===== config.mk =====
export PLATFORM = ihp-sg13g2
export DESIGN_NAME = square_draw_ctrl
export DESIGN_NICKNAME = d
export VERILOG_FILES = /design/src/rtl/square_draw_ctrl.sv
export SDC_FILE = /design/constraint.sdc
export NUM_CORES = 1
export LEC_CHECK = 0
export BUFFER_PORTS_ARGS = -buffer_cell sg13g2_buf_1
export CAP_MARGIN = 30
export CELL_PAD_IN_SITES_DETAIL_PLACEMENT = 1
export CELL_PAD_IN_SITES_GLOBAL_PLACEMENT = 1
export CORE_MARGIN = 20
export CORE_UTILIZATION = 41
export DETAILED_ROUTE_END_ITERATION = 6
export PLACE_DENSITY = 0.92
export SYNTH_ARGS = -nofsm -noshare
export SYNTH_HDL_FRONTEND = slang
export SYNTH_SLANG_ARGS = --single-unit

===== constraint.sdc =====
create_clock -name clk -period 1.8 [get_ports clk]
set_input_delay 0.36 -clock clk [delete_from_list [all_inputs] [get_ports clk]]
set_output_delay 0.36 -clock clk [all_outputs]
set_load 0.02 [all_outputs]

===== src/rtl/square_draw_ctrl.sv =====
// Relocates the on-screen target square: it erases the old square, latches a new
// location and rasterises the new square into the frame-buffer pixel-write port.
module square_draw_ctrl #(
  parameter int SQ_SIZE  = 32,
  parameter int SCREEN_W = 640,
  parameter int SCREEN_H = 480
) (
  input  logic        clk,
  input  logic        reset,
  input  logic        start,
  input  logic [10:0] loc_x,
  input  logic [10:0] loc_y,
  input  logic        pix_ready,
  output logic        pix_write,
  output logic [10:0] pix_x,
  output logic [10:0] pix_y,
  output logic        pix_color,
  output logic        busy,
  output logic        done,
  output logic [10:0] cur_x,
  output logic [10:0] cur_y,
  output logic        sq_valid
);

  // state | meaning
  // IDLE  | waiting for start
  // ERASE | sweeping the old square with background colour
  // LATCH | capturing the new location (one cycle)
  // DRAW  | sweeping the new square with square colour
  // DONE  | one-cycle completion pulse
  typedef enum logic [2:0] {IDLE, ERASE, LATCH, DRAW, DONE} state_t;

  localparam int OW = $clog2(SQ_SIZE);
  localparam logic [OW-1:0] OMAX = OW'(SQ_SIZE - 1);

  state_t        state, state_nxt;
  logic [OW-1:0] dx, dy;
  logic [11:0]   sum_x, sum_y;
  logic          sweeping, in_bounds, advance, last;

  // 12-bit sums so a square near the right/bottom edge never wraps back on-screen
  assign sum_x     = {1'b0, cur_x} + 12'(dx);
  assign sum_y     = {1'b0, cur_y} + 12'(dy);
  assign sweeping  = (state == ERASE) || (state == DRAW);
  assign in_bounds = (sum_x < 12'(SCREEN_W)) && (sum_y < 12'(SCREEN_H));
  assign last      = (dx == OMAX) && (dy == OMAX);
  // off-screen pixels are skipped one per cycle without waiting on the writer
  assign advance   = sweeping && (!in_bounds || pix_ready);

  assign pix_write = sweeping && in_bounds;
  assign pix_x     = sweeping ? sum_x[10:0] : 11'd0;
  assign pix_y     = sweeping ? sum_y[10:0] : 11'd0;
  assign pix_color = (state == DRAW);
  assign busy      = (state != IDLE);
  assign done      = (state == DONE);

  always_ff @(posedge clk or posedge reset) begin
    if (reset) state <= IDLE;
    else       state <= state_nxt;
  end

  always_comb begin
    state_nxt = state;
    case (state)
      IDLE:    if (start) state_nxt = sq_valid ? ERASE : LATCH;
      ERASE:   if (advance && last) state_nxt = LATCH;
      LATCH:   state_nxt = DRAW;
      DRAW:    if (advance && last) state_nxt = DONE;
      DONE:    state_nxt = IDLE;
      default: state_nxt = IDLE;
    endcase
  end

  // offsets wrap to zero at the end of each sweep, ready for the next one
  always_ff @(posedge clk or posedge reset) begin
    if (reset) begin
      dx <= '0;
      dy <= '0;
    end else if (advance) begin
      if (dx == OMAX) begin
        dx <= '0;
        dy <= dy + OW'(1);
      end else begin
        dx <= dx + OW'(1);
      end
    end
  end

  always_ff @(posedge clk or posedge reset) begin
    if (reset) begin
      cur_x    <= 11'd0;
      cur_y    <= 11'd0;
      sq_valid <= 1'b0;
    end else if (state == LATCH) begin
      cur_x    <= loc_x;
      cur_y    <= loc_y;
      sq_valid <= 1'b0;
    end else if (state == DONE) begin
      sq_valid <= 1'b1;
    end
  end

endmodule


Word-level counts from Yosys, hierarchy flattened
Cells that the tools add are included.
{ "word_totals": {"output_inout_bits": 49, "reg_bits": 36, "wordCells": 44, "input_bits": 26} }
{ "classes": {"n_mux": 10, "eq_ne": 9, "n_reduce_logical": 13, "n_addsub": 4, "n_lt_le_gt_ge": 2} }
{ "op_table": {"columns": ["cell", "count"], "rows": [
  ["adder 11 x 5 -> 12 bit", 2],
  ["2-to-1 mux 11 bit", 2],
  ["< comparator 12 x 10 -> 1 bit (second input constant)", 1],
  ["< comparator 12 x 9 -> 1 bit (second input constant)", 1],
  ["case mux 3 bit (4 select lines)", 1],
  ["adder 5 x 1 -> 5 bit (second input constant)", 2],
  ["equality test 5 bit (second input constant)", 2],
  ["2-to-1 mux 3 bit", 3],
  ["equality test 3 x 2 -> 1 bit (second input constant)", 2],
  ["logical AND 1 bit", 5],
  ["2-to-1 mux 5 bit", 1],
  ["!= test 2 x 1 -> 1 bit (second input constant)", 2],
  ["equality test 3 x 1 -> 1 bit (second input constant)", 1],
  ["equality test 3 bit (second input constant)", 1],
  ["logical NOT 3 bit", 1],
  ["AND reduction 3 bit", 1],
  ["nonzero test 3 bit", 1],
  ["logical OR 1 bit", 2],
  ["2-to-1 mux 1 bit", 2],
  ["2-to-1 mux 2 bit", 1],
  ["!= test 2 bit (second input constant)", 1],
  ["AND reduction 2 bit", 1],
  ["nonzero test 2 bit", 1],
  ["logical NOT 1 bit", 1]
]} }

Logic depth before layout (Yosys ltp)
Gate-level depths: netlist (run 1).
{ "depth": {"word_depth": 9, "mapped_depth": 9} }

Least setup slack after synthesis (run 1)
Ideal clock, no wire load.
{ "synth_timing": {"kind": "reg-to-output", "start": "reg cur_y[0]", "end": "out pix_y[10]", "arrival_time_ps": 1374, "path_slack_ps": 66, "path_stages_with_launch": 10, "cell_sequence": "dfrbpq_1 -> nand2_2 -> o21ai_1 -> a221oi_1 -> o21ai_1 -> and2_1 -> buf_8 -> nand3_1 -> xor2_1 -> nor2_1"} }
{ "synth_via": {"elab_chain_len": 2} }
{ "synth_lines": {"columns": ["element", "line", "rtl"], "rows": [
  ["from (decl)", "21", "output logic [10:0] cur_y,"],
  ["from (signal assigned)", "96", "cur_y <= loc_y;"],
  ["adder 11 x 5 -> 12 bit", "43", "assign sum_y = {1'b0, cur_y} + 12'(dy);"],
  ["2-to-1 mux 11 bit", "52", "assign pix_y = sweeping ? sum_y[10:0] : 11'd0;"],
  ["to (decl)", "16", "output logic [10:0] pix_y,"]
]} }
Every way passes these cells.

Final worst setup path (run 1)
{ "layout_timing": {"start": "reg cur_x[1]", "end": "out pix_x[7]"} }
{ "layout_via": {"elab_chain_len": 2} }
{ "layout_lines": {"columns": ["element", "line", "rtl"], "rows": [
  ["from (decl)", "20", "output logic [10:0] cur_x,"],
  ["from (signal assigned)", "95", "cur_x <= loc_x;"],
  ["adder 11 x 5 -> 12 bit", "42", "assign sum_x = {1'b0, cur_x} + 12'(dx);"],
  ["2-to-1 mux 11 bit", "51", "assign pix_x = sweeping ? sum_x[10:0] : 11'd0;"],
  ["to (decl)", "15", "output logic [10:0] pix_x,"]
]} }
Every way passes these cells.

==> results.json, run 1 <==
{
  "grt_use_total": 0.07513,
  "drv_fanout": 0,
  "critPathKind": "register to primary output",
  "path_max_fanout": 4,
  "die_y_microns": 137.8,
  "slowest_delay_ns": 0.19,
  "tap_cells": 0,
  "finalCritPeriodShare": 1.077,
  "maxSlewHeadroom": 0.8996,
  "core_area_sq_um": 9208,
  "place_hpwl_mm": 7.320,
  "drt_iter0_drc": 141,
  "max_freq_mhz": 515.6,
  "tightest_slew_ns": 0.2517,
  "synth_area_sq_um": 3923,
  "syn_inst": 230,
  "cp.required_ns": 1.44,
  "antennaDiodeCount": 0,
  "crit_chain": "or2_1 -> nand3_1 -> nand4_1 -> nand3_1 -> a21oi_2 -> buf_2 -> buf_1 -> nand2_2 -> xor2_1 -> nor2_1 -> buf_2",
  "slowest_stage": "dfrbpq_1",
  "end_kind": "primary output",
  "initial_utilization": 0.4260,
  "root_buffer": "buf_4",
  "wl_mm": 10.37,
  "clk_latency_ns": 0.23,
  "violations": "setup timing",
  "final_hold_viol_count": 0,
  "hp-class": "input pin to register",
  "syn_avg_cell_area_sq_um": 17.06,
  "synthesis.nets": 256,
  "slew_viol_final": 0,
  "route.detailed.drc": 0,
  "syn2layout_area_growth_pct": 28.45,
  "tritoncts": "done",
  "clock_skew_ns": 0.003325,
  "setup_violations": 11,
  "vias_per_cell": 5.969,
  "fill_cells": 656,
  "rsz0062_at_grt": "true",
  "path_clk_slew_ns": 0.04,
  "p_leak_nw": 245.7,
  "ios": 75,
  "grt_overflow": 0,
  "wl_per_cell_microns": 28.81,
  "synth.most_common_cell": "dfrbpq_1",
  "tns_ns": -0.8154,
  "p_total_mw": 3.011,
  "grt_max_degree": 9,
  "io_buffers": 74,
  "firstDrtPassIters": 4,
  "outcome": "complete, but fails checks",
  "antenna_found_initial": 0,
  "ys_seq_area_frac": 0.4496,
  "critPathLaunchType": "register",
  "layout_min_cycle_time_ns": 1.939,
  "first_global_vias": 2234,
  "routabilityCongestion": 0.5467,
  "dieWidth_microns": 137.8,
  "synth_common_cells": "dfrbpq_1 (36), nor2_1 (29), xnor2_1 (24)",
  "htree_levels": 3,
  "ctsHoldBuffers": 0,
  "synth_warnings": 1,
  "drive_gt1_frac": 0.1306,
  "maxCapViolCount": 0,
  "critPathArrivalTime_ns": 1.58,
  "holdWs_ns": 0.3151,
  "die_area_sq_um": 18990,
  "synth_top_area_share": 0.4496,
  "cts_buffer_depth": 2,
  "synthTopCellsByArea": "dfrbpq_1 (45%), mux2_1 (10%), xnor2_1 (8.9%)",
  "synthDistinctLibCells": 27,
  "synth_top_cell_by_area": "dfrbpq_1",
  "via_count": 2149,
  "worst_slack_ns": -0.1394,
  "pre_cts_slack_ns": 0.002491,
  "num_rows": 25,
  "ys_ff_latch": 36,
  "ir_drop_v": 0.004546,
  "cts_sinks": 36,
  "powerDensity_nw_per_um2": 597.6,
  "postRouteAntennaNets": 0,
  "synth-main-ff-cell": "dfrbpq_1",
  "final_nets": 384,
  "grt_pass1_wl_mm": 15.88,
  "cts-buffers-inserted": 9
}
==> final timing paths <==
check                           slack, ns      from  depth (start not counted)        to
worst max-delay path                -0.14  cur_x[1]                         11  pix_x[7]
worst min register to register       0.32  state[1]                          1  sq_valid
max in group asynchronous            0.86     reset                          4  cur_x[5]
min in group asynchronous            0.48     reset                          2     dy[3]
worst max register to register       0.18  cur_x[5]                          8     dy[3]
worst min-delay path                 0.32  loc_x[9]                          2  cur_x[9]
==> state kept, by name, indices dropped and copies added, names as in the netlist <==
register,flops
cur_x,11
cur_y,11
dx,5
dy,5
state,3
sq_valid,1
==> metrics by stage <==
step           utilization  instance area [sq um]  std cells
3_3_place_gp        0.4912                   4523        315
2_1_floorplan            -                   3923        230
6_report            0.5472                   5039        360
3_5_place_dp        0.4912                   4523        315
5_1_grt             0.5472                   5039        360
4_1_cts             0.5348                   4924        354
==> critical path: cells and delay by family (launching register included) <==
kind / cells / cell delay [ns]
AND/OR/NAND/NOR: 6 / 0.61
buffers and inverters: 3 / 0.32
XOR/XNOR: 1 / 0.11
AO/OA/AOI/OAI: 1 / 0.12
flip-flops: 1 / 0.19
==> cell usage in the layout (no fill, tap or decap), types with 9 or more instances in the layout <==
| master | n |
|---|---|
| nand3_1 | 12 |
| buf_4 | 9 |
| nor2_1 | 25 |
| dfrbpq_1 | 27 |
| and2_1 | 10 |
| xor2_1 | 15 |
| mux2_1 | 22 |
| xnor2_1 | 24 |
| nand2_1 | 13 |
| buf_1 | 110 |
| buf_2 | 12 |
| dfrbpq_2 | 9 |
==> power breakdown <==
part / internal, mW / switching (mW) / total, mW
combinational: 0.526 / 0.708 / 1.23
clock: 0.190 / 0.196 / 0.386
sequential: 1.27 / 0.118 / 1.39
total: 1.99 / 1.02 / 3.01
==> timing repair <==
action                     4_1_cts  5_1_grt
gates cloned                     0        0
pin swaps                       15       15
gates resized for setup         22       15
setup endpoints to repair       12       13
setup buffers                   26        9
hold endpoints to repair         0        0
==> logic make-up (layout without fill, tap and decap cells) <==
kind of cell / after synthesis / after routing / synth area share
AO/OA/AOI/OAI: 25 / 25 / 0.06936
AND/OR/NAND/NOR: 96 / 96 / 0.2100
buffers and inverters: 12 / 142 / 0.02498
XOR/XNOR: 39 / 39 / 0.1443
flip-flops: 36 / 36 / 0.4496
multiplexers: 22 / 22 / 0.1018
==> routing by layer <==
| layer | part of all wire | GRT usage | wire (microns) |
|---|---|---|---|
| Metal2 | 0.58 | 0.2111 | 5975 |
| Metal3 | 0.39 | 0.1016 | 4056 |
| Metal4 | 0.033 | 0.002207 | 339 |
| Metal5 | 0 | 0 | 0 |
==> area by class of cell <==
cell class | instances | area [sq um] | area share
inverter | 4 | 21.77 | 0.004321
clock inverter | 4 | 21.77 | 0.004321
sequential | 36 | 1780 | 0.3533
timing repair buffer | 125 | 978.0 | 0.1941
multi-input combinational | 182 | 2107 | 0.4181
clock buffer | 9 | 130.6 | 0.02593
Note: power is estimated with default switching activity, not from simulation.
==> run 2, diff against run 1 <==
--- a/config.mk
+++ b/config.mk
@@ -5,14 +5,15 @@
 export SDC_FILE = /design/constraint.sdc
 export NUM_CORES = 1
 export LEC_CHECK = 0
+export ABC_AREA = 1
 export BUFFER_PORTS_ARGS = -buffer_cell sg13g2_buf_1
 export CAP_MARGIN = 30
 export CELL_PAD_IN_SITES_DETAIL_PLACEMENT = 1
 export CELL_PAD_IN_SITES_GLOBAL_PLACEMENT = 1
 export CORE_MARGIN = 20
-export CORE_UTILIZATION = 41
+export CORE_UTILIZATION = 39
 export DETAILED_ROUTE_END_ITERATION = 6
-export PLACE_DENSITY = 0.92
+export PLACE_DENSITY = 0.91
 export SYNTH_ARGS = -nofsm -noshare
 export SYNTH_HDL_FRONTEND = slang
 export SYNTH_SLANG_ARGS = --single-unit
==> constraint.sdc (replaced) <==
create_clock -name clk -period 1.9 [get_ports clk]
set_input_delay 0.38 -clock clk [delete_from_list [all_inputs] [get_ports clk]]
set_output_delay 0.38 -clock clk [all_outputs]
set_load 0.02 [all_outputs]
==> run 2 against run 1 <==
The run still ends with setup timing unresolved. Final cell count is 19% higher. Clock skew is 0.0032 ns higher. Non-clock buffer count is 42 higher. Register-to-register slack worse by 0.40 ns. Critical path depth is 3 higher. Sequential share of layout area is 2.1 points lower. Area after synthesis is 3.8% lower. Wire length is 15% higher. Critical path type unchanged.
==> results.json, run 2 <==
{
  "cts_sinks": 36,
  "top_regs": "cur_x x11, cur_y x11",
  "maxSlewHeadroom": 0.8794,
  "first_global_vias": 2317,
  "vias_per_cell": 5.640,
  "critPathArrivalTime_ns": 1.79,
  "synth.most_common_cell": "dfrbpq_1",
  "root_buffer": "buf_4",
  "tritoncts": "done",
  "antenna_found_initial": 0,
  "worst_slack_ns": -0.2654,
  "crit_family": "simple AND/OR/NAND/NOR gates",
  "wl_mm": 11.91,
  "power.switching_mw": 2.094,
  "ctsHoldBuffers": 0,
  "htree_levels": 3,
  "slowest_stage": "dfrbpq_2",
  "grt_pass1_wl_mm": 16.99,
  "layout_min_cycle_time_ns": 2.165,
  "hp-class": "input pin to register",
  "tns_ns": -3.193,
  "syn_inst": 255,
  "final_cell_mix": "buf_1 (139), inv_1 (31), nor2_1 (29)",
  "synthesis.nets": 281,
  "synthTopCellsByArea": "dfrbpq_1 (47%), nor2_1 (6.7%), nand2_1 (6.3%)",
  "crit_chain": "nand2_2 -> o21ai_1 -> buf_1 -> nand2_2 -> nand2_2 -> nand2_2 -> nand2_2 -> nand3_1 -> nor2b_2 -> nand3_1 -> xnor2_1 -> nand2_2 -> and3_1 -> buf_8",
  "critPathBufInv": 2,
  "p_leak_nw": 221.5,
  "synth_warnings": 1,
  "synthDistinctLibCells": 24,
  "synth_common_cells": "dfrbpq_1 (36), nor2_1 (35), nand2_1 (33)",
  "drt_iter0_drc": 173,
  "firstDrtPassIters": 4,
  "grt_max_degree": 9,
  "path_max_fanout": 2,
  "clock_skew_ns": 0.006523,
  "postRouteAntennaNets": 0,
  "grt_overflow": 0,
  "io_buffers": 74,
  "slowest_delay_ns": 0.20,
  "tap_cells": 0,
  "grt_use_total": 0.08196,
  "drive_gt1_frac": 0.2116,
  "routabilityCongestion": 0.5266,
  "path_clk_slew_ns": 0.04,
  "die_area_sq_um": 19140,
  "num_rows": 25,
  "maxCapViolCount": 0,
  "finalCritPeriodShare": 1.140,
  "clk_latency_ns": 0.23,
  "synth_top_cell_by_area": "dfrbpq_1",
  "final_common_cell": "buf_1",
  "synth_top_area_share": 0.4675,
  "ys_ff_latch": 36,
  "cts-buffers-inserted": 9,
  "max_freq_mhz": 461.8,
  "core_area_sq_um": 9253,
  "violations": "setup timing",
  "fin_util": 0.5790,
  "final_nets": 454,
  "wl_per_cell_microns": 27.69,
  "initial_utilization": 0.4076,
  "intPower_mw": 2.936,
  "synth-main-ff-cell": "dfrbpq_1",
  "drv_fanout": 0,
  "p_total_mw": 5.030,
  "antennaDiodeCount": 0,
  "final_hold_viol_count": 0,
  "cts_buffer_depth": 2,
  "powerDensity_nw_per_um2": 938.8,
  "ys_seq_area_frac": 0.4675,
  "ios": 75,
  "dieWidth_microns": 138.3,
  "clockPowerShare": 0.075,
  "slew_viol_final": 0,
  "syn2layout_area_growth_pct": 42.04,
  "via_count": 2425,
  "route.detailed.drc": 0,
  "ir_drop_v": 0.01496,
  "syn_avg_cell_area_sq_um": 14.79,
  "tightest_slew_ns": 0.3024,
  "outcome": "complete, but fails checks",
  "p_sw_frac": 0.4163,
  "cp.required_ns": 1.52,
  "end_kind": "primary output",
  "synth_area_sq_um": 3772,
  "setup_violations": 23,
  "place_hpwl_mm": 7.538,
  "crit_path_frequent_cell": "nand2_2",
  "combPwrFrac": 0.578,
  "rsz0062_at_grt": "true",
  "critPathKind": "register to primary output",
  "die_y_microns": 138.3,
  "critPathLaunchType": "register",
  "seqPwrFrac": 0.347
}
run 2: cell count changes after synthesis, sizes merged, moves of 11 or more:
cell,previous run,this run
xnor2,24,9
inv,4,30
a21oi,8,21
and2,12,1
nand2,18,42
run 2: cell type report:
class | instances | area, sq um
Clock buffer | 9 | 130.6
Clock inverter | 4 | 21.77
Timing Repair Buffer | 167 | 1335
Inverter | 30 | 168.7
Sequential cell | 36 | 1778
Fill cell | 705 | 3896
Multi-Input combinational cell | 184 | 1923
run 2: power groups by stage:
stage          sequential [mW]  clock (mW)  combinational, mW
3_5_place_dp              1.74           0               2.08
4_1_cts                   1.73       0.374               2.48
3_3_place_gp              1.72           0               2.02
5_1_grt                   1.78       0.410               3.14
2_1_floorplan             1.84           0               1.25
6_report                  1.75       0.375               2.91
run 2: path summary, 6_finish.rpt:
check                         start         to  slack (ns)  cells past startpoint
hold reg to reg               dx[3]      dx[3]        0.32                      1
setup reg to reg              dx[0]      dy[1]       -0.22                     20
max in group asynchronous     reset      dy[4]        1.00                      4
hold / removal             loc_y[7]   cur_y[7]        0.32                      3
min in group asynchronous     reset   cur_x[1]        0.40                      2
setup / recovery              dx[0]  pix_write       -0.27                     14
run 2: per-layer routing:
metal | wire [microns] | global-route usage | part of all wire
Metal5 | 0 | 0 | 0
Metal4 | 625 | 0.01304 | 0.052
Metal2 | 7049 | 0.2292 | 0.59
Metal3 | 4230 | 0.1036 | 0.36
run 2: per-stage QoR:
stage,hold WS [ns],cells,worst slack (ns),instance area (sq um)
6_report,0.3186,430,-0.2654,5358
5_1_grt,0.3048,430,-0.3780,5358
4_1_cts,0.3149,415,-0.05466,5091
3_5_place_dp,0.3098,346,-0.04079,4433
3_3_place_gp,0.2969,346,0.08215,4433
2_1_floorplan,0.2805,255,0.1128,3772
run 2: tightest hold or removal path: cells and delay by family:
family	cells	cell delay (ns)
AOI/OAI and AO/OA	1	0.03
buffers and inverters	1	0.05
and+or+nand+nor	1	0.06
run 2: kinds of logic after synthesis:
kind of cell	synth area share
AND/OR/NAND/NOR	0.2737
AO/OA/AOI/OAI	0.08899
flip-flops	0.4675
buffers and inverters	0.05339
XOR/XNOR	0.05387
multiplexers	0.06253
run 2: repair_timing:
action	CTS	global route
setup buffers	57	24
gates resized for setup	29	40
pin swaps	12	20
setup endpoints to repair	8	27
